Note: the PDK is modified. The flow below ran on ASAP7 with modified .lib files, in which the cells' delays, pin capacitances and power were randomly rescaled. The results are therefore not those of the original ASAP7. The other PDK files (.lef, .gds, wire RC) are unchanged.

File: config.mk
export PLATFORM = asap7
export DESIGN_NAME = seq_divider_flat
export DESIGN_NICKNAME = d
export VERILOG_FILES = /design/src/rtl/seq_divider_if.sv /design/src/rtl/seq_divider.sv /design/src/flat_wrapper.sv
export SDC_FILE = /design/constraint.sdc
export NUM_CORES = 1
export LEC_CHECK = 0
export BUFFER_PORTS_ARGS = -buffer_cell BUFx4_ASAP7_75t_R
export CAP_MARGIN = 20
export CORE_MARGIN = 2
export CORE_UTILIZATION = 51
export CORNER = TC
export DETAILED_ROUTE_END_ITERATION = 10
export GPL_TIMING_DRIVEN = 0
export HOLD_SLACK_MARGIN = 12.0
export PLACE_DENSITY = 0.77
export SETUP_SLACK_MARGIN = 30.0
export SLEW_MARGIN = 20
export SYNTH_ARGS = -nofsm -noshare
export SYNTH_HDL_FRONTEND = slang
export SYNTH_SLANG_ARGS = --single-unit
export TC_NLDM_LIB_FILES = /design/modified/asap7sc7p5t_AO_RVT_TT_nldm_211120.lib /design/modified/asap7sc7p5t_INVBUF_RVT_TT_nldm_220122.lib /design/modified/asap7sc7p5t_OA_RVT_TT_nldm_211120.lib /design/modified/asap7sc7p5t_SIMPLE_RVT_TT_nldm_211120.lib /design/modified/asap7sc7p5t_SEQ_RVT_TT_nldm_220123.lib
export TNS_END_PERCENT = 100
File: constraint.sdc
# times in ps, capacitances in fF
create_clock -name clk -period 405 [get_ports clk]
set_clock_uncertainty 15 [all_clocks]
set_input_delay 81 -clock clk [delete_from_list [all_inputs] [get_ports clk]]
set_output_delay 81 -clock clk [all_outputs]
set_load 2 [all_outputs]
File: src/rtl/seq_divider_if.sv
// Handshake and operand/result bundle between the divide controller and seq_divider.
interface seq_divider_if #(parameter int WIDTH = 4);
    logic             start;
    logic [WIDTH-1:0] dividend;
    logic [WIDTH-1:0] divisor;
    logic             busy;
    logic             done;
    logic [WIDTH-1:0] quotient;
    logic [WIDTH-1:0] remainder;
    logic             div_by_zero;

    modport master (
        output start, dividend, divisor,
        input  busy, done, quotient, remainder, div_by_zero
    );

    modport slave (
        input  start, dividend, divisor,
        output busy, done, quotient, remainder, div_by_zero
    );
endinterface

File: src/rtl/seq_divider.sv
// Restoring shift-subtract unsigned divider: one quotient bit per clock, WIDTH cycles per result,
// with a one-cycle divide-by-zero shortcut.
module seq_divider #(
    parameter int WIDTH = 4
) (
    input  logic         clk,
    input  logic         reset,
    seq_divider_if.slave bus
);
    localparam int CNT_W = (WIDTH > 2) ? $clog2(WIDTH) : 1;

    typedef enum logic [1:0] {IDLE, RUN, DONE} state_t;

    state_t             state, state_nxt;
    logic [WIDTH-1:0]   q_r, d_r, r_r;
    logic [CNT_W-1:0]   cnt;
    logic [WIDTH-1:0]   quotient_r, remainder_r;
    logic               dbz_r;

    logic [WIDTH:0]     r_shift;
    logic [WIDTH-1:0]   q_nxt, r_nxt;
    logic               last;

    // The WIDTH+1-bit partial remainder only exists transiently in r_shift; after the
    // conditional subtract it is always below the divisor, so WIDTH bits are stored.
    always_comb begin
        r_shift = {r_r, q_r[WIDTH-1]};
        q_nxt   = {q_r[WIDTH-2:0], 1'b0};
        r_nxt   = r_shift[WIDTH-1:0];
        if (r_shift >= {1'b0, d_r}) begin
            r_nxt = r_shift[WIDTH-1:0] - d_r;
            q_nxt = {q_r[WIDTH-2:0], 1'b1};
        end
    end

    assign last = (cnt == CNT_W'(WIDTH - 1));

    always_ff @(posedge clk or posedge reset) begin
        if (reset) begin
            state <= IDLE;
        end else begin
            state <= state_nxt;
        end
    end

    always_comb begin
        state_nxt = state;
        case (state)
            IDLE: begin
                if (bus.start) begin
                    state_nxt = (bus.divisor == '0) ? DONE : RUN;
                end
            end
            RUN: begin
                if (last) begin
                    state_nxt = DONE;
                end
            end
            DONE:    state_nxt = IDLE;
            default: state_nxt = IDLE;
        endcase
    end

    always_ff @(posedge clk or posedge reset) begin
        if (reset) begin
            q_r         <= '0;
            r_r         <= '0;
            d_r         <= '0;
            cnt         <= '0;
            quotient_r  <= '0;
            remainder_r <= '0;
            dbz_r       <= 1'b0;
        end else begin
            case (state)
                IDLE: begin
                    if (bus.start) begin
                        if (bus.divisor == '0) begin
                            quotient_r  <= '1;
                            remainder_r <= bus.dividend;
                            dbz_r       <= 1'b1;
                        end else begin
                            q_r <= bus.dividend;
                            r_r <= '0;
                            d_r <= bus.divisor;
                            cnt <= '0;
                        end
                    end
                end
                RUN: begin
                    q_r <= q_nxt;
                    r_r <= r_nxt;
                    cnt <= cnt + CNT_W'(1);
                    if (last) begin
                        quotient_r  <= q_nxt;
                        remainder_r <= r_nxt;
                        dbz_r       <= 1'b0;
                    end
                end
                default: ;
            endcase
        end
    end

    assign bus.busy        = (state != IDLE);
    assign bus.done        = (state == DONE);
    assign bus.quotient    = quotient_r;
    assign bus.remainder   = remainder_r;
    assign bus.div_by_zero = dbz_r;
endmodule

File: src/flat_wrapper.sv
// flat-port wrapper written by rule: the top's interface ports become plain ports
module seq_divider_flat 
#(
    parameter int WIDTH = 4
)
  (clk, reset, bus_start, bus_dividend, bus_divisor, bus_busy, bus_done, bus_quotient, bus_remainder, bus_div_by_zero);
  seq_divider_if #(.WIDTH(WIDTH)) bus_i ();
  input  logic clk;
  input  logic reset;
  input wire logic [$bits(bus_i.start)-1:0] bus_start;
  input wire logic [$bits(bus_i.dividend)-1:0] bus_dividend;
  input wire logic [$bits(bus_i.divisor)-1:0] bus_divisor;
  output wire logic [$bits(bus_i.busy)-1:0] bus_busy;
  output wire logic [$bits(bus_i.done)-1:0] bus_done;
  output wire logic [$bits(bus_i.quotient)-1:0] bus_quotient;
  output wire logic [$bits(bus_i.remainder)-1:0] bus_remainder;
  output wire logic [$bits(bus_i.div_by_zero)-1:0] bus_div_by_zero;
  assign bus_i.start = bus_start;
  assign bus_i.dividend = bus_dividend;
  assign bus_i.divisor = bus_divisor;
  assign bus_busy = bus_i.busy;
  assign bus_done = bus_i.done;
  assign bus_quotient = bus_i.quotient;
  assign bus_remainder = bus_i.remainder;
  assign bus_div_by_zero = bus_i.div_by_zero;
  seq_divider #(.WIDTH(WIDTH)) u_core (.clk(clk), .reset(reset), .bus(bus_i));
endmodule
File: asap7_excerpts/config.mk
# Some lines of asap7/config.mk
# The design's config.mk overrides what is set with ?=.
export DONT_USE_CELLS          = *x1p*_ASAP7* *xp*_ASAP7*
export DONT_USE_CELLS          += SDF* ICG*
export IO_PLACER_H             ?= M4
export IO_PLACER_V             ?= M5
export MIN_ROUTING_LAYER       ?= M2
export MIN_CLK_ROUTING_LAYER   ?= M4
export MAX_ROUTING_LAYER       ?= M7
File: asap7_excerpts/tech.lef
# Some lines of asap7/lef/asap7_tech_1x_201209.lef
LAYER M1
  TYPE ROUTING ;
  DIRECTION VERTICAL ;
  PITCH 0.036 ;
  WIDTH 0.018 ;
END M1
LAYER M2
  TYPE ROUTING ;
  DIRECTION HORIZONTAL ;
  WIDTH 0.018 ;
  PITCH 0.045 0.036 ;
END M2
LAYER M3
  TYPE ROUTING ;
  DIRECTION VERTICAL ;
  PITCH 0.036 ;
  WIDTH 0.018 ;
END M3
LAYER M4
  TYPE ROUTING ;
  DIRECTION HORIZONTAL ;
  PITCH 0.048 ;
  WIDTH 0.024 ;
END M4
LAYER M5
  TYPE ROUTING ;
  DIRECTION VERTICAL ;
  PITCH 0.048 ;
  WIDTH 0.024 ;
END M5
LAYER M6
  TYPE ROUTING ;
  DIRECTION HORIZONTAL ;
  PITCH 0.064 ;
  WIDTH 0.032 ;
END M6
LAYER M7
  TYPE ROUTING ;
  DIRECTION VERTICAL ;
  PITCH 0.064 ;
  WIDTH 0.032 ;
  TYPE ROUTING ;
  DIRECTION VERTICAL ;
END M7
# Some lines of asap7/lef/asap7sc7p5t_28_R_1x_220121a.lef
SITE asap7sc7p5t
  CLASS CORE ;
  SIZE 0.054 BY 0.270 ;
END asap7sc7p5t
File: asap7_excerpts/setRC.tcl
# Some lines of asap7/setRC.tcl
# Resistance in kohm and capacitance in fF, per um of wire. Final timing uses extracted values instead.
set_layer_rc -layer M2 -resistance 4.62311E-02 -capacitance 1.84542E-01
set_layer_rc -layer M3 -resistance 3.63251E-02 -capacitance 1.53955E-01
set_layer_rc -layer M4 -resistance 2.03083E-02 -capacitance 1.89434E-01
set_layer_rc -layer M5 -resistance 1.93005E-02 -capacitance 1.71593E-01
set_layer_rc -layer M6 -resistance 1.18619E-02 -capacitance 1.76146E-01
set_layer_rc -layer M7 -resistance 1.25311E-02 -capacitance 1.47030E-01
set_wire_rc -signal -resistance 3.23151E-02 -capacitance 1.73323E-01
set_wire_rc -clock -resistance 5.13971E-02 -capacitance 1.44549E-01
File: asap7_excerpts/modified/cells.lib
/* modified .lib (not the original values) */
/* Excerpt of the modified library that the flow read. Cells: for some kinds of gate, the type with
   the most instances after synthesis of run 1. It also covers part of the worst setup path after
   layout of run 1. Delay tables are given for some arcs of that path, cut to the rows and columns
   near its slews and loads. Further tables are examples, with their first few index points only.
   All files have the units and conditions of the first. Everything else is left out. */
/* /design/modified/asap7sc7p5t_AO_RVT_TT_nldm_211120.lib (modified) */
library (asap7sc7p5t_AO_RVT_TT_nldm_211120) {
  delay_model : table_lookup;
  capacitive_load_unit (1,ff);
  leakage_power_unit : "1pW";
  time_unit : "1ps";
  voltage_unit : "1V";
  nom_voltage : 0.7;
  lu_table_template (delay_template_7x7_x1) {
    variable_1 : input_net_transition;
    variable_2 : total_output_net_capacitance;
  }
  power_lut_template (power_template_7x7_x1) {
    variable_1 : input_transition_time;
    variable_2 : total_output_net_capacitance;
  }
  cell (AO21x1_ASAP7_75t_R) {
    area : 0.08748;
    leakage_power () {
      value : 211.119;
    }
    pin (Y) {
      direction : output;
      function : "(A1 * A2) + (B)";
      timing () {
        related_pin : "A1";
        timing_sense : positive_unate;
        timing_type : combinational;
        cell_rise (delay_template_7x7_x1) {
          index_1 ("5, 10");
          index_2 ("0.72, 1.44, 2.88");
          values ( \
            "10.9385, 13.0855, 16.9867", \
            "11.6654, 13.8113, 17.7089" \
          );
        }
      }
      internal_power () {
        related_pin : "B";
        when : "(!A1 * !A2)";
        rise_power (power_template_7x7_x1) {
          index_1 ("5, 10, 20");
          index_2 ("0.72, 1.44");
          values ( \
            "0.0677182, 0.0704344", \
            "0.064931, 0.0674938", \
            "0.0622001, 0.06436" \
          );
        }
      }
    }
    pin (A1) {
      direction : input;
      capacitance : 0.594947;
    }
    pin (A2) {
      direction : input;
      capacitance : 0.609921;
    }
    pin (B) {
      direction : input;
      capacitance : 0.610689;
    }
  }
}
/* /design/modified/asap7sc7p5t_INVBUF_RVT_TT_nldm_220122.lib (modified) */
library (asap7sc7p5t_INVBUF_RVT_TT_nldm_211120) {
  lu_table_template (delay_template_7x7_x1) {
    variable_1 : input_net_transition;
    variable_2 : total_output_net_capacitance;
  }
  cell (BUFx2_ASAP7_75t_R) {
    area : 0.0729;
    leakage_power () {
      value : 167.804;
    }
    pin (Y) {
      direction : output;
      function : "A";
      timing () {
        related_pin : "A";
        timing_sense : positive_unate;
        timing_type : combinational;
        cell_fall (delay_template_7x7_x1) {
          index_1 ("10, 20");
          index_2 ("2.88, 5.76, 11.52");
          values ( \
            "16.025, 19.6568, 26.3351", \
            "18.5052, 22.0907, 28.8394" \
          );
        }
      }
    }
    pin (A) {
      direction : input;
      capacitance : 0.464823;
    }
  }
  cell (BUFx4_ASAP7_75t_R) {
    area : 0.10206;
    pin (Y) {
      direction : output;
      function : "A";
      timing () {
        related_pin : "A";
        timing_sense : positive_unate;
        timing_type : combinational;
        cell_rise (delay_template_7x7_x1) {
          index_1 ("5, 10, 20");
          index_2 ("2.88, 5.76");
          values ( \
            "16.3935, 19.0326", \
            "17.5321, 20.2871", \
            "19.9942, 22.6219" \
          );
        }
      }
    }
    pin (A) {
      direction : input;
      capacitance : 0.468713;
    }
  }
  cell (INVx1_ASAP7_75t_R) {
    area : 0.04374;
    leakage_power () {
      value : 55.2515;
    }
    pin (Y) {
      direction : output;
      function : "!A";
      timing () {
        related_pin : "A";
        timing_sense : negative_unate;
        timing_type : combinational;
        cell_rise (delay_template_7x7_x1) {
          index_1 ("10, 20");
          index_2 ("1.44, 2.88, 5.76");
          values ( \
            "7.20186, 10.734, 17.8176", \
            "9.46653, 13.1221, 20.1237" \
          );
        }
      }
    }
    pin (A) {
      direction : input;
      capacitance : 0.644725;
    }
  }
}
/* /design/modified/asap7sc7p5t_OA_RVT_TT_nldm_211120.lib (modified) */
library (asap7sc7p5t_OA_RVT_TT_nldm_211120) {
  lu_table_template (delay_template_7x7_x1) {
    variable_1 : input_net_transition;
    variable_2 : total_output_net_capacitance;
  }
  power_lut_template (power_template_7x7_x1) {
    variable_1 : input_transition_time;
    variable_2 : total_output_net_capacitance;
  }
  cell (OA21x2_ASAP7_75t_R) {
    area : 0.10206;
    leakage_power () {
      value : 170.709;
    }
    pin (Y) {
      direction : output;
      function : "(A1 * B) + (A2 * B)";
      timing () {
        related_pin : "A1";
        timing_sense : positive_unate;
        timing_type : combinational;
        cell_rise (delay_template_7x7_x1) {
          index_1 ("5, 10");
          index_2 ("1.44, 2.88, 5.76");
          values ( \
            "13.4623, 15.8161, 19.9015", \
            "14.433, 16.7852, 20.8655" \
          );
        }
      }
      internal_power () {
        related_pin : "B";
        when : "(!A1 * A2)";
        rise_power (power_template_7x7_x1) {
          index_1 ("5, 10, 20");
          index_2 ("1.44, 2.88, 5.76");
          values ( \
            "0.102979, 0.107956, 0.113005", \
            "0.100784, 0.10561, 0.110788", \
            "0.0983028, 0.100537, 0.106161" \
          );
        }
      }
    }
    pin (A1) {
      direction : input;
      capacitance : 0.427107;
    }
    pin (A2) {
      direction : input;
      capacitance : 0.450366;
    }
    pin (B) {
      direction : input;
      capacitance : 0.440944;
    }
  }
}
/* /design/modified/asap7sc7p5t_SIMPLE_RVT_TT_nldm_211120.lib (modified) */
library (asap7sc7p5t_SIMPLE_RVT_TT_nldm_211120) {
  lu_table_template (delay_template_7x7_x1) {
    variable_1 : input_net_transition;
    variable_2 : total_output_net_capacitance;
  }
  cell (AND2x2_ASAP7_75t_R) {
    area : 0.08748;
    leakage_power () {
      value : 302.568;
    }
    pin (Y) {
      direction : output;
      function : "(A * B)";
      timing () {
        related_pin : "B";
        timing_sense : positive_unate;
        timing_type : combinational;
        cell_rise (delay_template_7x7_x1) {
          index_1 ("10, 20, 40");
          index_2 ("1.44, 2.88");
          values ( \
            "12.4148, 14.542", \
            "14.2132, 16.3247", \
            "17.2195, 19.3826" \
          );
        }
      }
    }
    pin (A) {
      direction : input;
      capacitance : 0.488159;
    }
    pin (B) {
      direction : input;
      capacitance : 0.531585;
    }
  }
  cell (FAx1_ASAP7_75t_R) {
    area : 0.20412;
    leakage_power () {
      value : 371.331;
    }
    pin (CON) {
      direction : output;
      function : "(!A * !B) + (!A * !CI) + (!B * !CI)";
      timing () {
        related_pin : "A";
        timing_sense : negative_unate;
        timing_type : combinational;
        cell_rise (delay_template_7x7_x1) {
          index_1 ("5, 10");
          index_2 ("0.72, 1.44, 2.88");
          values ( \
            "12.629, 16.3337, 23.7026", \
            "13.681, 17.421, 24.7809" \
          );
        }
      }
    }
    pin (SN) {
      direction : output;
      function : "(A * B * !CI) + (A * !B * CI) + (!A * B * CI) + (!A * !B * !CI)";
    }
    pin (A) {
      direction : input;
      capacitance : 1.35195;
    }
    pin (B) {
      direction : input;
      capacitance : 1.47757;
    }
    pin (CI) {
      direction : input;
      capacitance : 1.1059;
    }
  }
  cell (NAND2x1_ASAP7_75t_R) {
    area : 0.08748;
    leakage_power () {
      value : 163.312;
    }
    pin (Y) {
      direction : output;
      function : "(!A) + (!B)";
      timing () {
        related_pin : "A";
        timing_sense : negative_unate;
        timing_type : combinational;
        cell_rise (delay_template_7x7_x1) {
          index_1 ("5, 10");
          index_2 ("0.72, 1.44, 2.88");
          values ( \
            "4.98101, 6.40382, 9.17894", \
            "5.8044, 7.27392, 10.0398" \
          );
        }
      }
    }
    pin (A) {
      direction : input;
      capacitance : 0.871361;
    }
    pin (B) {
      direction : input;
      capacitance : 0.871491;
    }
  }
  cell (NOR2x1_ASAP7_75t_R) {
    area : 0.08748;
    leakage_power () {
      value : 159.202;
    }
    pin (Y) {
      direction : output;
      function : "(!A * !B)";
      timing () {
        related_pin : "A";
        timing_sense : negative_unate;
        timing_type : combinational;
        cell_rise (delay_template_7x7_x1) {
          index_1 ("5, 10");
          index_2 ("0.72, 1.44, 2.88");
          values ( \
            "5.88756, 7.66735, 11.1736", \
            "6.84139, 8.63524, 12.1597" \
          );
        }
      }
    }
    pin (A) {
      direction : input;
      capacitance : 0.771047;
    }
    pin (B) {
      direction : input;
      capacitance : 0.783229;
    }
  }
  cell (OR4x1_ASAP7_75t_R) {
    area : 0.10206;
    leakage_power () {
      value : 170.548;
    }
    pin (Y) {
      direction : output;
      function : "(A) + (B) + (C) + (D)";
      timing () {
        related_pin : "A";
        timing_sense : positive_unate;
        timing_type : combinational;
        cell_rise (delay_template_7x7_x1) {
          index_1 ("5, 10");
          index_2 ("0.72, 1.44");
          values ( \
            "7.96293, 9.7717", \
            "8.96293, 10.7631" \
          );
        }
      }
    }
    pin (A) {
      direction : input;
      capacitance : 0.494825;
    }
    pin (B) {
      direction : input;
      capacitance : 0.45804;
    }
    pin (C) {
      direction : input;
      capacitance : 0.454655;
    }
    pin (D) {
      direction : input;
      capacitance : 0.470803;
    }
  }
  cell (TIEHIx1_ASAP7_75t_R) {
    area : 0.04374;
    leakage_power () {
      value : 1.43801;
    }
    pin (H) {
      direction : output;
      function : "1";
    }
  }
  cell (XNOR2x2_ASAP7_75t_R) {
    area : 0.16038;
    leakage_power () {
      value : 335.883;
    }
    pin (Y) {
      direction : output;
      function : "(A * B) + (!A * !B)";
      timing () {
        related_pin : "A";
        timing_sense : positive_unate;
        timing_type : combinational;
        when : "B";
        cell_rise (delay_template_7x7_x1) {
          index_1 ("5, 10, 20");
          index_2 ("1.44, 2.88, 5.76");
          values ( \
            "14.5237, 16.9748, 21.184", \
            "15.2894, 17.7402, 21.9503", \
            "16.7805, 19.2231, 23.4176" \
          );
        }
      }
    }
    pin (A) {
      direction : input;
      capacitance : 0.700312;
    }
    pin (B) {
      direction : input;
      capacitance : 0.677051;
    }
  }
}
/* /design/modified/asap7sc7p5t_SEQ_RVT_TT_nldm_220123.lib (modified) */
library (asap7sc7p5t_SEQ_RVT_TT_nldm_220123) {
  lu_table_template (delay_template_7x7) {
    variable_1 : input_net_transition;
    variable_2 : total_output_net_capacitance;
  }
  power_lut_template (passive_power_template_7x1) {
    variable_1 : input_transition_time;
  }
  cell (DFFASRHQNx1_ASAP7_75t_R) {
    area : 0.37908;
    leakage_power () {
      value : 372.236;
    }
    pin (QN) {
      direction : output;
      function : "IQN";
      timing () {
        related_pin : "CLK";
        timing_sense : non_unate;
        timing_type : rising_edge;
        cell_fall (delay_template_7x7) {
          index_1 ("10, 20, 40");
          index_2 ("0.72, 1.44, 2.88");
          values ( \
            "34.0375, 37.7105, 43.4356", \
            "36.1527, 39.8266, 45.5529", \
            "39.7172, 43.3956, 49.1236" \
          );
        }
      }
    }
    pin (CLK) {
      direction : input;
      capacitance : 0.476786;
      internal_power () {
        when : "(!D * !RESETN * !SETN * !QN)";
        rise_power (passive_power_template_7x1) {
          index_1 ("5, 10");
          values ( \
            "0.18958, 0.187517" \
          );
        }
      }
    }
    pin (D) {
      direction : input;
      capacitance : 0.578529;
    }
    pin (RESETN) {
      direction : input;
      capacitance : 0.761984;
    }
    pin (SETN) {
      direction : input;
      capacitance : 1.11183;
    }
    ff (IQN,IQNN) {
      clear : "!SETN";
      clocked_on : "CLK";
      next_state : "!D";
      preset : "!RESETN";
    }
  }
}
The following results are with the modified .lib, not the original.
## Yosys cells after proc, flatten, opt, wreduce, memory -nomap -nowiden

Cells that the tools add are included.

| storage, ports and cells | value |
|---|---|
| output and inout bits | 11 |
| word-level logic and storage cells | 54 |
| bits in registers | 25 |
| input bits | 11 |

| operators by class | value |
|---|---|
| $add $sub $neg | 2 |
| equal/unequal tests | 7 |
| bitwise operators | 1 |
| reduce and logical (&&, ||, !) cells | 8 |
| multiplexer cells | 27 |
| order comparisons | 1 |

Operator list:

| cell | number |
|---|---|
| 2-to-1 mux 4 bit | 11 |
| case mux 4 bit (2 select lines) | 4 |
| 2-to-1 mux 2 bit | 5 |
| case mux 2 bit (2 select lines) | 2 |
| AND reduction 3 bit | 2 |
| >= comparator 5 x 4 -> 1 bit | 1 |
| == test 2 bit, second input constant | 2 |
| logical NOT 4 bit | 1 |
| 2-to-1 mux 1 bit | 4 |
| != test 2 x 1 -> 1 bit, second input constant | 2 |
| != test 2 bit, second input constant | 2 |
| AND reduction 4 bit | 1 |
| nonzero test 2 bit | 2 |
| subtractor 4 bit | 1 |
| adder 2 x 1 -> 2 bit, second input constant | 1 |
| == test 2 x 1 -> 1 bit, second input constant | 1 |
| logical NOT 2 bit | 1 |
| case mux 1 bit (2 select lines) | 1 |
| AND reduction 2 bit | 1 |
| NOT 1 bit | 1 |

## Logic depth before layout (Yosys ltp)

Gate-level depths: netlist of run 1.

| depth | value |
|---|---|
| depth in word-level cells | 4 |
| gate-level depth with buffers | 8 |
| gate-level depth less buffers | 8 |

## Worst setup path before layout of run 1

OpenSTA, ideal clock, no wires.

| path | value |
|---|---|
| path type | input to register |
| start | input bus_divisor[3] |
| end | register u_core.remainder_r[0], in the netlist u_core.bus.remainder[0] |
| stages on the path | 7 |
| path buffers | 3 |
| required time | 385.6 ps |
| arrival | 190.3 ps |
| setup time | 4.4 ps |
| path slack | 195.3 ps |
| cells stage by stage | OR4x1 BUFx2 AO21x1 BUFx6f AO21x1 OA22x2 BUFx6f |

| between the ends | value |
|---|---|
| longest elaborated chain between the ends | 3 |

RTL lines:

| element | RTL line | text |
|---|---|---|
| start: declaration | flat_wrapper.sv:12 | `input wire logic [$bits(bus_i.divisor)-1:0] bus_divisor;` |
| logical NOT 4 bit | seq_divider.sv:77 | `if (bus.divisor == '0) begin` |
| != test 2 x 1 -> 1 bit (no line) | - |  |
| AND reduction 4 bit (no line) | - |  |
| end signal: assignment | seq_divider.sv:79 | `remainder_r <= bus.dividend;` |
| end signal: assignment | seq_divider.sv:95 | `remainder_r <= r_nxt;` |
| end: declaration | seq_divider.sv:17 | `logic [WIDTH-1:0] quotient_r, remainder_r;` |

Every way passes these cells.
A chain may end at the register's enable or synchronous reset.

## Final worst setup path of run 1

| path | value |
|---|---|
| start | register u_core.state[1] |
| end | output bus_done |

| between the ends | value |
|---|---|
| longest elaborated chain between the ends | 1 |

RTL lines:

| element | RTL line | text |
|---|---|---|
| start: declaration | seq_divider.sv:14 | `state_t state, state_nxt;` |
| start signal: assignment | seq_divider.sv:42 | `state <= state_nxt;` |
| == test 2 bit | seq_divider.sv:105 | `assign bus.done = (state == DONE);` |
| end: declaration | flat_wrapper.sv:14 | `output wire logic [$bits(bus_i.done)-1:0] bus_done;` |

Every way passes these cells.

## Use of the excerpt's cells after synthesis of run 1

Instances and area:

| library cell | number | area (µm²) |
|---|---|---|
| DFFASRHQNx1 | 25 | 9.477 |
| INVx1 | 19 | 0.831 |
| AO21x1 | 15 | 1.312 |
| OA21x2 | 12 | 1.225 |
| NAND2x1 | 12 | 1.050 |
| AND2x2 | 7 | 0.612 |
| BUFx2 | 4 | 0.292 |
| OR4x1 | 3 | 0.306 |
| XNOR2x2 | 2 | 0.321 |
| FAx1 | 1 | 0.204 |
| NOR2x1 | 1 | 0.087 |
| TIEHIx1 | 1 | 0.044 |
| types not in the excerpt (14) | 43 | 5.045 |
| all cells | 145 | 20.806 |

## Worst setup path after layout of run 1, arc by arc

With extracted wires. A load is pins plus wire; the timer also models wire resistance, so a delay can differ from the table's value at that load.

| start of the path | value |
|---|---|
| path type | register to output |
| clock arrival at the launching flip-flop | 34.9 ps |

Arc by arc:

| library cell | arc | transitions | wire delay to the input (ps) | input transition (ps) | load capacitance (fF) | arc delay (ps) |
|---|---|---|---|---|---|---|
| DFFASRHQNx1 | CLK -> QN | rise -> fall | 0.0 | 31.5 | 0.81 | 38.6 |
| BUFx2 | A -> Y | fall -> fall | 0.1 | 13.6 | 5.65 | 20.0 |
| INVx1 | A -> Y | fall -> rise | 0.8 | 17.3 | 3.30 | 13.4 |
| AND2x2 | B -> Y | rise -> rise | 0.1 | 20.6 | 0.58 | 13.0 |
| BUFx4 | A -> Y | rise -> rise | 0.0 | 4.8 | 2.36 | 15.8 |

| at the end point | value |
|---|---|
| arrival | 137.1 ps |
| required time | 309.0 ps |
| path slack | 171.9 ps |

The following results are with the modified .lib, not the original.
==> results by group, run 1 <==
Cells and area
  – Most frequent cells in the layout: DFFASRHQNx1, TIEHIx1, BUFx4, INVx1, AO21x1
  – Share of cells above drive strength 1: a little under a third
  – # diodes: 0
  – Final nets: between 200 and 250
  – Area grow syn2layout: 23.1%

Global route
  – Overall routing resource usage: 4.72%
  – Vias in the first global route: 1440
  – Largest net degree at the start of global routing: 26
  – GRT overflow: 0
  – First-pass GRT wire length: around 680 µm

Run
  – Maxcap violations: 0

Drt
  – M4 wire length: about 24 µm
  – DR WL/cell: 1.69 µm
  – DRC Markers: 0
  – Vias per cell: between 6 and 7
  – Drt initial violations: 30
  – WL M2: 149 µm
  – DR pass1 iterations: 4
  – Number of routed nets with antenna violations: 0
  – Wirelength, routed: around 410 µm
  – Routed wl M3: roughly 210 µm
  – Via count: 1506

Pwr
  – NetSw: approximately 0.19 mW
  – Clock power frac: about 7.5%
  – Leakage: between 20 and 25 nW
  – Sw Ratio: 49.1%
  – Combinational Power Share: about three fifths
  – Pwr dens: 14700 nW/µm²
  – Sequential Power Share: a little under a third
  – Peak supply drop: roughly 4.1 mV
  – Power Internal: between 0.15 and 0.2 mW

Clock network
  – Clock buffers created by TritonCTS: 3
  – CTS H-tree lvls: 1
  – Root Buffer: BUFx2
  – Setup bufs post-CTS: 0
  – Clock Tree Buf Depth: 2
  – CTS tree: done
  – PostCTS Resize Cnt: 0
  – Cts hold-fix bufs: 0
  – Skew-Pair Late Insertion Delay: 35 ps
  – CTS sink cnt: 25
  – Worst-path clk slew: between 30 and 40 ps

STA
  – FMAX: approximately 4300 MHz
  – Max_slew headroom: roughly 55%
  – Final setup viols: 0
  – Slack of the critical path: ~170 ps
  – Setup_tns: 0 ps
  – Final period util: 57.6%
  – Unrepaired setup endpoints after global routing: false
  – Hold Violations, Final: 0
  – Max Slew Vio Count: 0
  – Minimum clock period: 233 ps
  – Worst-Margin Slew: roughly 140 ps

Floorplanning
  – Ports: 22
  – Floorplan core area: approximately 39 µm²
  – Initial core utilization: 53.0%
  – FP Rows: 23
  – DIE HEIGHT: 10.4 µm
  – Die footprint: around 110 µm²
  – Die X: between 10 and 15 µm

Setup path
  – CP Max Fanout: 7
  – CP Class: flop to output port
  – WP data arrival: around 140 ps
  – CP Launch Type: flop
  – Worst setup path start: u_core.state[1]
  – Crit Reg-Reg Startpoint: u_core.q_r[3]
  – Worst Path Required: 309 ps
  – Crit end category: output port

Hold path
  – Hold Path Class: flop to flop
  – Min-delay src: u_core.bus.remainder[3]

Yosys
  – Post-Syn Instances: between 100 and 150
  – Post-synth ARST share: 100%
  – Flops & latches, synth: 25
  – Register area share after synthesis: roughly 46%
  – Main synth FF type: DFFASRHQNx1
  – Avg Synthesized Cell Area: roughly 0.14 µm²
  – Ys Warns: 1
  – Synth cell types: 26
  – Synthesized area: 20.8 µm²

Place
  – GP Congestion: 0.497
  – DP Worst Slack: between 150 and 200 ps
  – DP Wirelength: 316 µm
  – IO Port Bufs: 21

Outcome
  – Status: complete, no violations
synthesized netlist by cell type (all sizes together) (2+ instances only):
master     count  share of area, %
OR5            2               1.1
OA211          4               2.2
AOI21          8               4.5
INV           21               4.6
AND2           7               2.9
AND3           4               1.7
OA21          12               5.9
OAI21          4               2.2
XNOR2          2               1.5
DFFASRHQN     25                46
OR4            3               1.5
AO21          15               6.3
AO221          4               2.8
AND4           3               1.5
AOI22          3               2.1
OR3            3               1.3
NAND2         12               5.0
BUF            7               3.5
state kept, by name (all words and copies together), names as in the netlist:
signal                  flops
u_core.q_r                  4
u_core.d_r                  4
u_core.bus.remainder        4
u_core.state                2
u_core.bus.quotient         4
u_core.r_r                  4
u_core.cnt                  2
u_core.bus.div_by_zero      1
logic make-up after synthesis:
family / share of synthesized area (%)
xor+xnor: 1.54
flops: 45.6
fa+ha+maj: 0.981
buf+inv: 8.06
compound gates: 28.2
simple gates: 15.4
other cells: 0.210
layer usage:
| layer | vias up | global-route usage, % | part of all wire (%) |
|---|---|---|---|
| M1 | 572 | - | - |
| M2 | 843 | 9.96 | 37 |
| M3 | 70 | 9.70 | 52 |
| M4 | 21 | 1.33 | 5.9 |
| M5 | 0 | 1.86 | 4.7 |
| M6 | 0 | 0 | 0 |
| M7 | - | 0 | 0 |
stage by stage:
stage                     util [%]  area (µm²)  instances  hold slack (ps)  power (mW)
after detailed placement      64.6        25.3        236             20.5       0.351
after global placement        64.6        25.3        236             20.2       0.346
after floorplan                  -        21.9        169             19.2       0.304
after global routing          65.3        25.6        240             19.8       0.396
final                         65.3        25.6        240             19.1       0.377
after CTS                     65.3        25.6        240             19.1       0.379
worst max-delay path: stages (launching register included):
cell and delay, ps:
DFFASRHQNx1 39, BUFx2 20, INVx1 13, AND2x2 13, BUFx4 16
power groups by stage:
| stage | logic (mW) | clock network, mW | registers [mW] |
|---|---|---|---|
| 6_report | 0.233 | 0.0282 | 0.115 |
| 5_1_grt | 0.246 | 0.0317 | 0.118 |
| 4_1_cts | 0.234 | 0.0292 | 0.116 |
| 3_5_place_dp | 0.233 | 0 | 0.118 |
| 3_3_place_gp | 0.229 | 0 | 0.116 |
| 2_1_floorplan | 0.191 | 0 | 0.113 |
worst paths after layout:
| kind | slack, ps | endpoint | depth (start not counted) |
|---|---|---|---|
| worst max-delay path | 172 | bus_done | 4 |
| worst min-delay path | 19 | u_core.bus.remainder[3] | 1 |
| worst max register to register | 219 | u_core.bus.remainder[2] | 7 |
| worst min register to register | 19 | u_core.bus.remainder[3] | 1 |
| max in group asynchronous | 276 | u_core.bus.remainder[2] | 2 |
| min in group asynchronous | 66 | u_core.bus.remainder[0] | 2 |
area by class of cell:
cell class                 instances  area (µm²)
fill                             212        13.6
multi-input combinational         91        9.61
sequential                        25        9.48
timing repair buffer              21        2.14
tap                               46        1.34
tie                               25        1.09
inverter                          21       0.948
buffer                             7       0.729
clock buffer                       3       0.219
clock inverter                     1      0.0583
Note: power is estimated with default switching activity, not from simulation.
==> run 2, diff against run 1 <==
--- a/config.mk
+++ b/config.mk
@@ -13,7 +13,7 @@
 export DETAILED_ROUTE_END_ITERATION = 10
 export GPL_TIMING_DRIVEN = 0
 export HOLD_SLACK_MARGIN = 12.0
-export PLACE_DENSITY = 0.77
+export PLACE_DENSITY = 0.8
 export SETUP_SLACK_MARGIN = 30.0
 export SLEW_MARGIN = 20
 export SYNTH_ARGS = -nofsm -noshare
==> constraint.sdc (replaced) <==
# times in ps, capacitances in fF
create_clock -name clk -period 200 [get_ports clk]
set_clock_uncertainty 15 [all_clocks]
set_input_delay 40 -clock clk [delete_from_list [all_inputs] [get_ports clk]]
set_output_delay 40 -clock clk [all_outputs]
set_load 2 [all_outputs]
The following results are with the modified .lib, not the original.
==> run 2 against run 1 <==
  * Hold slack got worse by 3.4 ps
  * Non-clock buffer count rose by 15
  * Via count rose by 7.0%
  * Routed wire length rose by 5.4%
  * Power rose by 120%
  * Register-to-register slack got worse by 200 ps
  * Critical path type is now flop to flop
  * Highest routed layer unchanged
==> results by group, run 2 (synthesis gave the netlist of run 1 again) <==
Floorplanning
  – Floorplan core area: a little under 40 µm²
  – Initial core utilization: between 50% and 60%
  – FP Rows: 23
  – DIE HEIGHT: 10.4 µm
  – Die footprint: 108 µm²
  – Ports: 22
  – Die X: 10.4 µm

Clock network
  – Clock buffers created by TritonCTS: 3
  – Worst-path clk slew: slightly above 30 ps
  – Root Buffer: BUFx2
  – CTS sink cnt: 25
  – CTS H-tree lvls: 1
  – Skew-Pair Late Insertion Delay: around 35 ps
  – CTS tree: done
  – Clock Tree Buf Depth: 2

Setup path
  – Crit end category: flop
  – WP data arrival: between 150 and 200 ps
  – Critical path cell sequence: INVx1 -> AND2x2 -> FAx1 -> XNOR2x2 -> XNOR2x2 -> AND2x2 -> AO221x1 -> OA21x2
  – Worst Path Required: between 200 and 250 ps
  – Top Family by Delay on Critical Path: XOR/XNOR gates
  – Max incr delay on CP: slightly above 40 ps
  – Critical path's slowest cell: DFFASRHQNx1
  – CP Class: flop to flop
  – CP Launch Type: flop
  – Bufs and invs on worst path: 1
  – CP Max Fanout: 3

Drt
  – Wirelength, routed: ~430 µm
  – Routed wl M3: 227 µm
  – DR WL/cell: between 1.5 and 2 µm
  – M4 wire length: around 36 µm
  – DR pass1 iterations: 2
  – Drt initial violations: 27
  – Vias per cell: around 6.3
  – DRC Markers: 0
  – WL M2: around 150 µm
  – Number of routed nets with antenna violations: 0
  – Max layer used: M5
  – Via count: 1611

Cells and area
  – # diodes: 0
  – Final Util: between 60% and 70%
  – Most frequent cells in the layout: DFFASRHQNx1, TIEHIx1, BUFx4, INVx1, AO21x1
  – Final nets: ~220
  – Share of cells above drive strength 1: 36.8%
  – Area grow syn2layout: 31.8%
  – Filler instances: 200

STA
  – Unrepaired setup endpoints after global routing: true
  – Hold Violations, Final: 0
  – Final period util: between 80% and 90%
  – Final setup viols: 0
  – Max Slew Vio Count: 0
  – FMAX: roughly 5600 MHz
  – Setup_tns: 0 ps
  – Max_slew headroom: a little under three fifths
  – Minimum clock period: approximately 180 ps
  – Worst-Margin Slew: between 100 and 150 ps

Run
  – Maxcap violations: 0

Global route
  – Vias in the first global route: between 1000 and 1500
  – Largest net degree at the start of global routing: 26
  – First-pass GRT wire length: around 680 µm
  – GRT overflow: 0
  – Overall routing resource usage: 4.72%

Place
  – GP Congestion: ~0.50
  – IO Port Bufs: 21
  – DP Wirelength: between 300 and 400 µm

Pwr
  – Pwr dens: 30000 nW/µm²
  – Leakage: 27.9 nW
  – Peak supply drop: ~9.3 mV

Hold path
  – Hold Path Class: input port to flop

Outcome
  – Status: complete, no violations
## run 2: cell types whose count changed in the layout (fill, tap and decap cells not counted)
| cell | previous run | this run |
|---|---|---|
| INVx2 | 3 | 2 |
| BUFx2 | 7 | 9 |
| AND2x2 | 7 | 6 |
| BUFx4f | 0 | 2 |
| INVx4 | 0 | 2 |
| BUFx3 | 0 | 7 |
| BUFx4 | 21 | 19 |
| INVx1 | 19 | 18 |
| AO221x2 | 0 | 1 |
| AO221x1 | 4 | 3 |
| AND2x4 | 0 | 1 |
| BUFx6f | 3 | 9 |
## run 2: per-layer routing
metal,vias to the layer above,track usage (%)
M2,886,9.33
M5,0,1.37
M6,0,0
M4,18,1.48
M1,602,-
M3,105,10.5
M7,-,0
## run 2: per-stage QoR
| stage | cells | cell area (µm²) | power [mW] | hold slack [ps] | setup WS [ps] |
|---|---|---|---|---|---|
| after floorplan | 169 | 21.9 | 0.616 | 19.2 | 23.2 |
| after global placement | 236 | 25.3 | 0.700 | 20.2 | 9.61 |
| after detailed placement | 236 | 25.3 | 0.709 | 20.6 | 8.18 |
| after CTS | 252 | 27.0 | 0.806 | 15.5 | 21.8 |
| after global routing | 255 | 27.4 | 0.861 | 14.4 | 19.2 |
| final | 255 | 27.4 | 0.822 | 15.7 | 22.1 |
## run 2: power by group
part | switching, mW | internal (mW)
Combinational | 0.293 | 0.241
Clock | 0.0450 | 0.0115
Sequential | 0.0546 | 0.176
## run 2: final timing paths
check,from,endpoint,slack [ps],depth (start not counted)
max,u_core.d_r[0],u_core.bus.remainder[2],22,8
min,bus_dividend[1],u_core.bus.remainder[1],16,4
max reg2reg,u_core.d_r[0],u_core.bus.remainder[2],22,8
min reg2reg,u_core.bus.remainder[3],u_core.bus.remainder[3],19,1
max in group asynchronous,reset,u_core.q_r[1],117,2
min in group asynchronous,reset,u_core.bus.remainder[0],31,2
## run 2: worst register-to-register path: stages, from the launching register on
cell and delay (ps):
DFFASRHQNx1 41, INVx1 8, AND2x2 13, FAx1 13
XNOR2x2 24, XNOR2x2 17, AND2x2 11, AO221x1 15
OA21x2 12
## run 2: timing repair
item,4_1_cts,5_1_grt
hold buffers,4,0
pin swaps,2,2
hold endpoints to repair,4,0
setup buffers,8,3
gates resized for setup,7,7
endpoints found under the setup margin,11,9
## run 2: layout make-up
cell class / count / area, µm² / share of cell area (%)
Buffer: 7 / 0.846 / 3.08
Clock buffer: 3 / 0.219 / 0.797
Clock inverter: 1 / 0.0583 / 0.213
Inverter: 21 / 1.02 / 3.72
Multi-Input combinational cell: 91 / 9.68 / 35.3
Sequential cell: 25 / 9.48 / 34.6
Tap cell: 46 / 1.34 / 4.89
Tie cell: 25 / 1.09 / 3.99
Timing Repair Buffer: 36 / 3.69 / 13.5
==> run 3, diff against run 2 <==
--- a/config.mk
+++ b/config.mk
@@ -13,9 +13,9 @@
 export DETAILED_ROUTE_END_ITERATION = 10
 export GPL_TIMING_DRIVEN = 0
 export HOLD_SLACK_MARGIN = 12.0
-export PLACE_DENSITY = 0.8
+export PLACE_DENSITY_LB_ADDON = 0.2
 export SETUP_SLACK_MARGIN = 30.0
-export SLEW_MARGIN = 20
+export SLEW_MARGIN = 40
 export SYNTH_ARGS = -nofsm -noshare
 export SYNTH_HDL_FRONTEND = slang
 export SYNTH_SLANG_ARGS = --single-unit
The following results are with the modified .lib, not the original.
==> run 3 against run 2 <==
  * Critical endpoint unchanged
  * Highest routed layer unchanged
  * Core utilization rose by 0.37 points
  * Power up 1.3%
  * Fmax increased by 0.51%
  * First-iteration DRC count increased by 56%
  * Sequential share of layout area fell by 0.18 points
  * Non-clock buffer count up 2
  * Die area stayed put
  * Register-to-register slack is essentially flat
  * Clock power up 1%
  * Final cell count up 0.78%
  * Largest cell class unchanged
==> results by group, run 3 (synthesis gave the netlist of run 1 again) <==
Outcome
  – Status: complete, no violations

Setup path
  – CP Max Fanout: 3
  – Crit Reg-Reg Startpoint: u_core.q_r[3]
  – Max incr delay on CP: ~45 ps
  – Critical path's slowest cell: DFFASRHQNx1
  – WP data arrival: approximately 190 ps
  – CP Launch Type: flop
  – Crit end category: flop
  – Top Family by Delay on Critical Path: flip-flops
  – Worst reg2reg path depth: 7
  – Bufs and invs on worst path: 0
  – Internal reg-to-reg setup slack: 23 ps
  – CP Class: flop to flop
  – Critical path cell sequence: AND2x2 -> FAx1 -> XNOR2x2 -> XNOR2x2 -> AND2x2 -> AO221x1 -> OA21x2
  – Critical R2R Capture: u_core.bus.remainder[2]
  – Worst Path Required: ~210 ps

STA
  – Slack of the critical path: 23.0 ps
  – Max Slew Vio Count: 0
  – Minimum clock period: roughly 180 ps
  – FMAX: 5650 MHz
  – Final period util: 88.5%
  – Final setup viols: 0
  – Hold Violations, Final: 0
  – Max_slew headroom: 56.8%
  – Setup_tns: 0 ps
  – Worst-Margin Slew: between 100 and 150 ps
  – Unrepaired setup endpoints after global routing: true

Floorplanning
  – FP Rows: 23
  – DIE HEIGHT: just over 10 µm
  – Ports: 22
  – Initial core utilization: approximately 53%
  – Floorplan core area: around 39 µm²
  – Die footprint: 108 µm²
  – Die X: 10.4 µm

Drt
  – DRC Markers: 0
  – M4 wire length: 44 µm
  – DR WL/cell: 1.64 µm
  – Via count: 1567
  – WL M2: around 150 µm
  – Routed wl M3: roughly 210 µm
  – Drt initial violations: 42
  – Wirelength, routed: about 420 µm
  – Vias per cell: ~6.1
  – DR pass1 iterations: 2
  – Number of routed nets with antenna violations: 0

Cells and area
  – Share of cells above drive strength 1: 37.9%
  – # diodes: 0
  – Area taken by multi-input logic gates: just under 10 µm²
  – Area grow syn2layout: 32.5%
  – Most frequent cells in the layout: DFFASRHQNx1, TIEHIx1, BUFx4, INVx1, AO21x1
  – Sequential cell area: roughly 9.5 µm²
  – Final nets: 224
  – Filler instances: 195

Hold path
  – Hold Path Class: input port to flop
  – Cell depth of the worst hold path: 4
  – Worst Hold End: u_core.bus.remainder[1]
  – Min-delay src: bus_dividend[1]

Clock network
  – Clock buffers created by TritonCTS: 3
  – Worst-path clk slew: around 31 ps
  – CTS tree: done
  – CTS sink cnt: 25
  – Root Buffer: BUFx2
  – Skew-Pair Late Insertion Delay: about 35 ps
  – Clock Tree Buf Depth: 2
  – CTS H-tree lvls: 1

Global route
  – Overall routing resource usage: about 4.8%
  – Largest net degree at the start of global routing: 26
  – First-pass GRT wire length: approximately 680 µm
  – Vias in the first global route: ~1400
  – GRT overflow: 0

Pwr
  – Peak supply drop: about 9.0 mV
  – Pwr dens: 30200 nW/µm²
  – Leakage: about 28 nW

Place
  – IO Port Bufs: 21
  – DP Wirelength: roughly 320 µm
  – GP Congestion: 0.502
  – DP Worst Slack: approximately 8.8 ps

Run
  – Maxcap violations: 0
==> run 3: what timing repair did <==
action,in CTS,in global routing
resized for setup,5,9
hold buffers,4,0
endpoints found under the setup margin,7,7
hold endpoints to repair,4,0
pin swaps,4,0
setup buffers,12,1
==> run 3: through the flow <==
stage	hold slack [ps]	instance area [µm²]	power [mW]	utilization (%)	instances
floorplan	19.2	21.9	0.616	-	169
global placement	20.2	25.3	0.697	64.6	236
detailed placement	20.3	25.3	0.708	64.6	236
CTS	14.7	27.2	0.810	69.3	256
global route	12.9	27.6	0.870	70.3	257
finish	15.4	27.6	0.833	70.3	257
==> run 3: layer usage <==
layer  up-vias  track usage [%]  share of wire (%)
M3          89             9.64                 51
M6           0                0                  0
M5           0             1.63                2.9
M1         606                -                  -
M2         862             10.4                 36
M4          10             1.66                 10
M7           -                0                  0
==> run 3: worst reg2reg max path: stages, from the launching register on <==
cell         delay (ps)
DFFASRHQNx1          45
AND2x2               15
FAx1                 12
XNOR2x2              24
XNOR2x2              17
AND2x2               11
AO221x1              15
OA21x2               13
==> run 3: where the power goes <==
group	switching [mW]	leakage (nW)	internal [mW]	total, mW
clock network	0.0458	0.307	0.0116	0.0573
logic	0.301	21.8	0.249	0.550
registers	0.0499	5.78	0.176	0.226
==> run 3: cell type report <==
type	instances	area share, %
well taps	46	4.87
clock buffers	3	0.793
clock inverters	1	0.212
inverters	21	3.60
tie cells	25	3.97
flip-flops and latches	25	34.4
repair buffers	38	14.0
plain buffers	7	2.91
multi-input cells	91	35.3
==> run 3: worst max-delay path by stage <==
stage	start	end	slack, ps	depth (start not counted)
6_report	u_core.q_r[3]	u_core.bus.remainder[2]	23	7
5_1_grt	u_core.q_r[3]	u_core.bus.remainder[2]	19	7
4_1_cts	u_core.q_r[3]	u_core.bus.remainder[2]	22	7
3_5_place_dp	bus_divisor[3]	u_core.bus.remainder[0]	9	8
3_3_place_gp	bus_divisor[3]	u_core.bus.remainder[0]	10	8
2_1_floorplan	u_core.q_r[3]	u_core.bus.remainder[2]	23	7
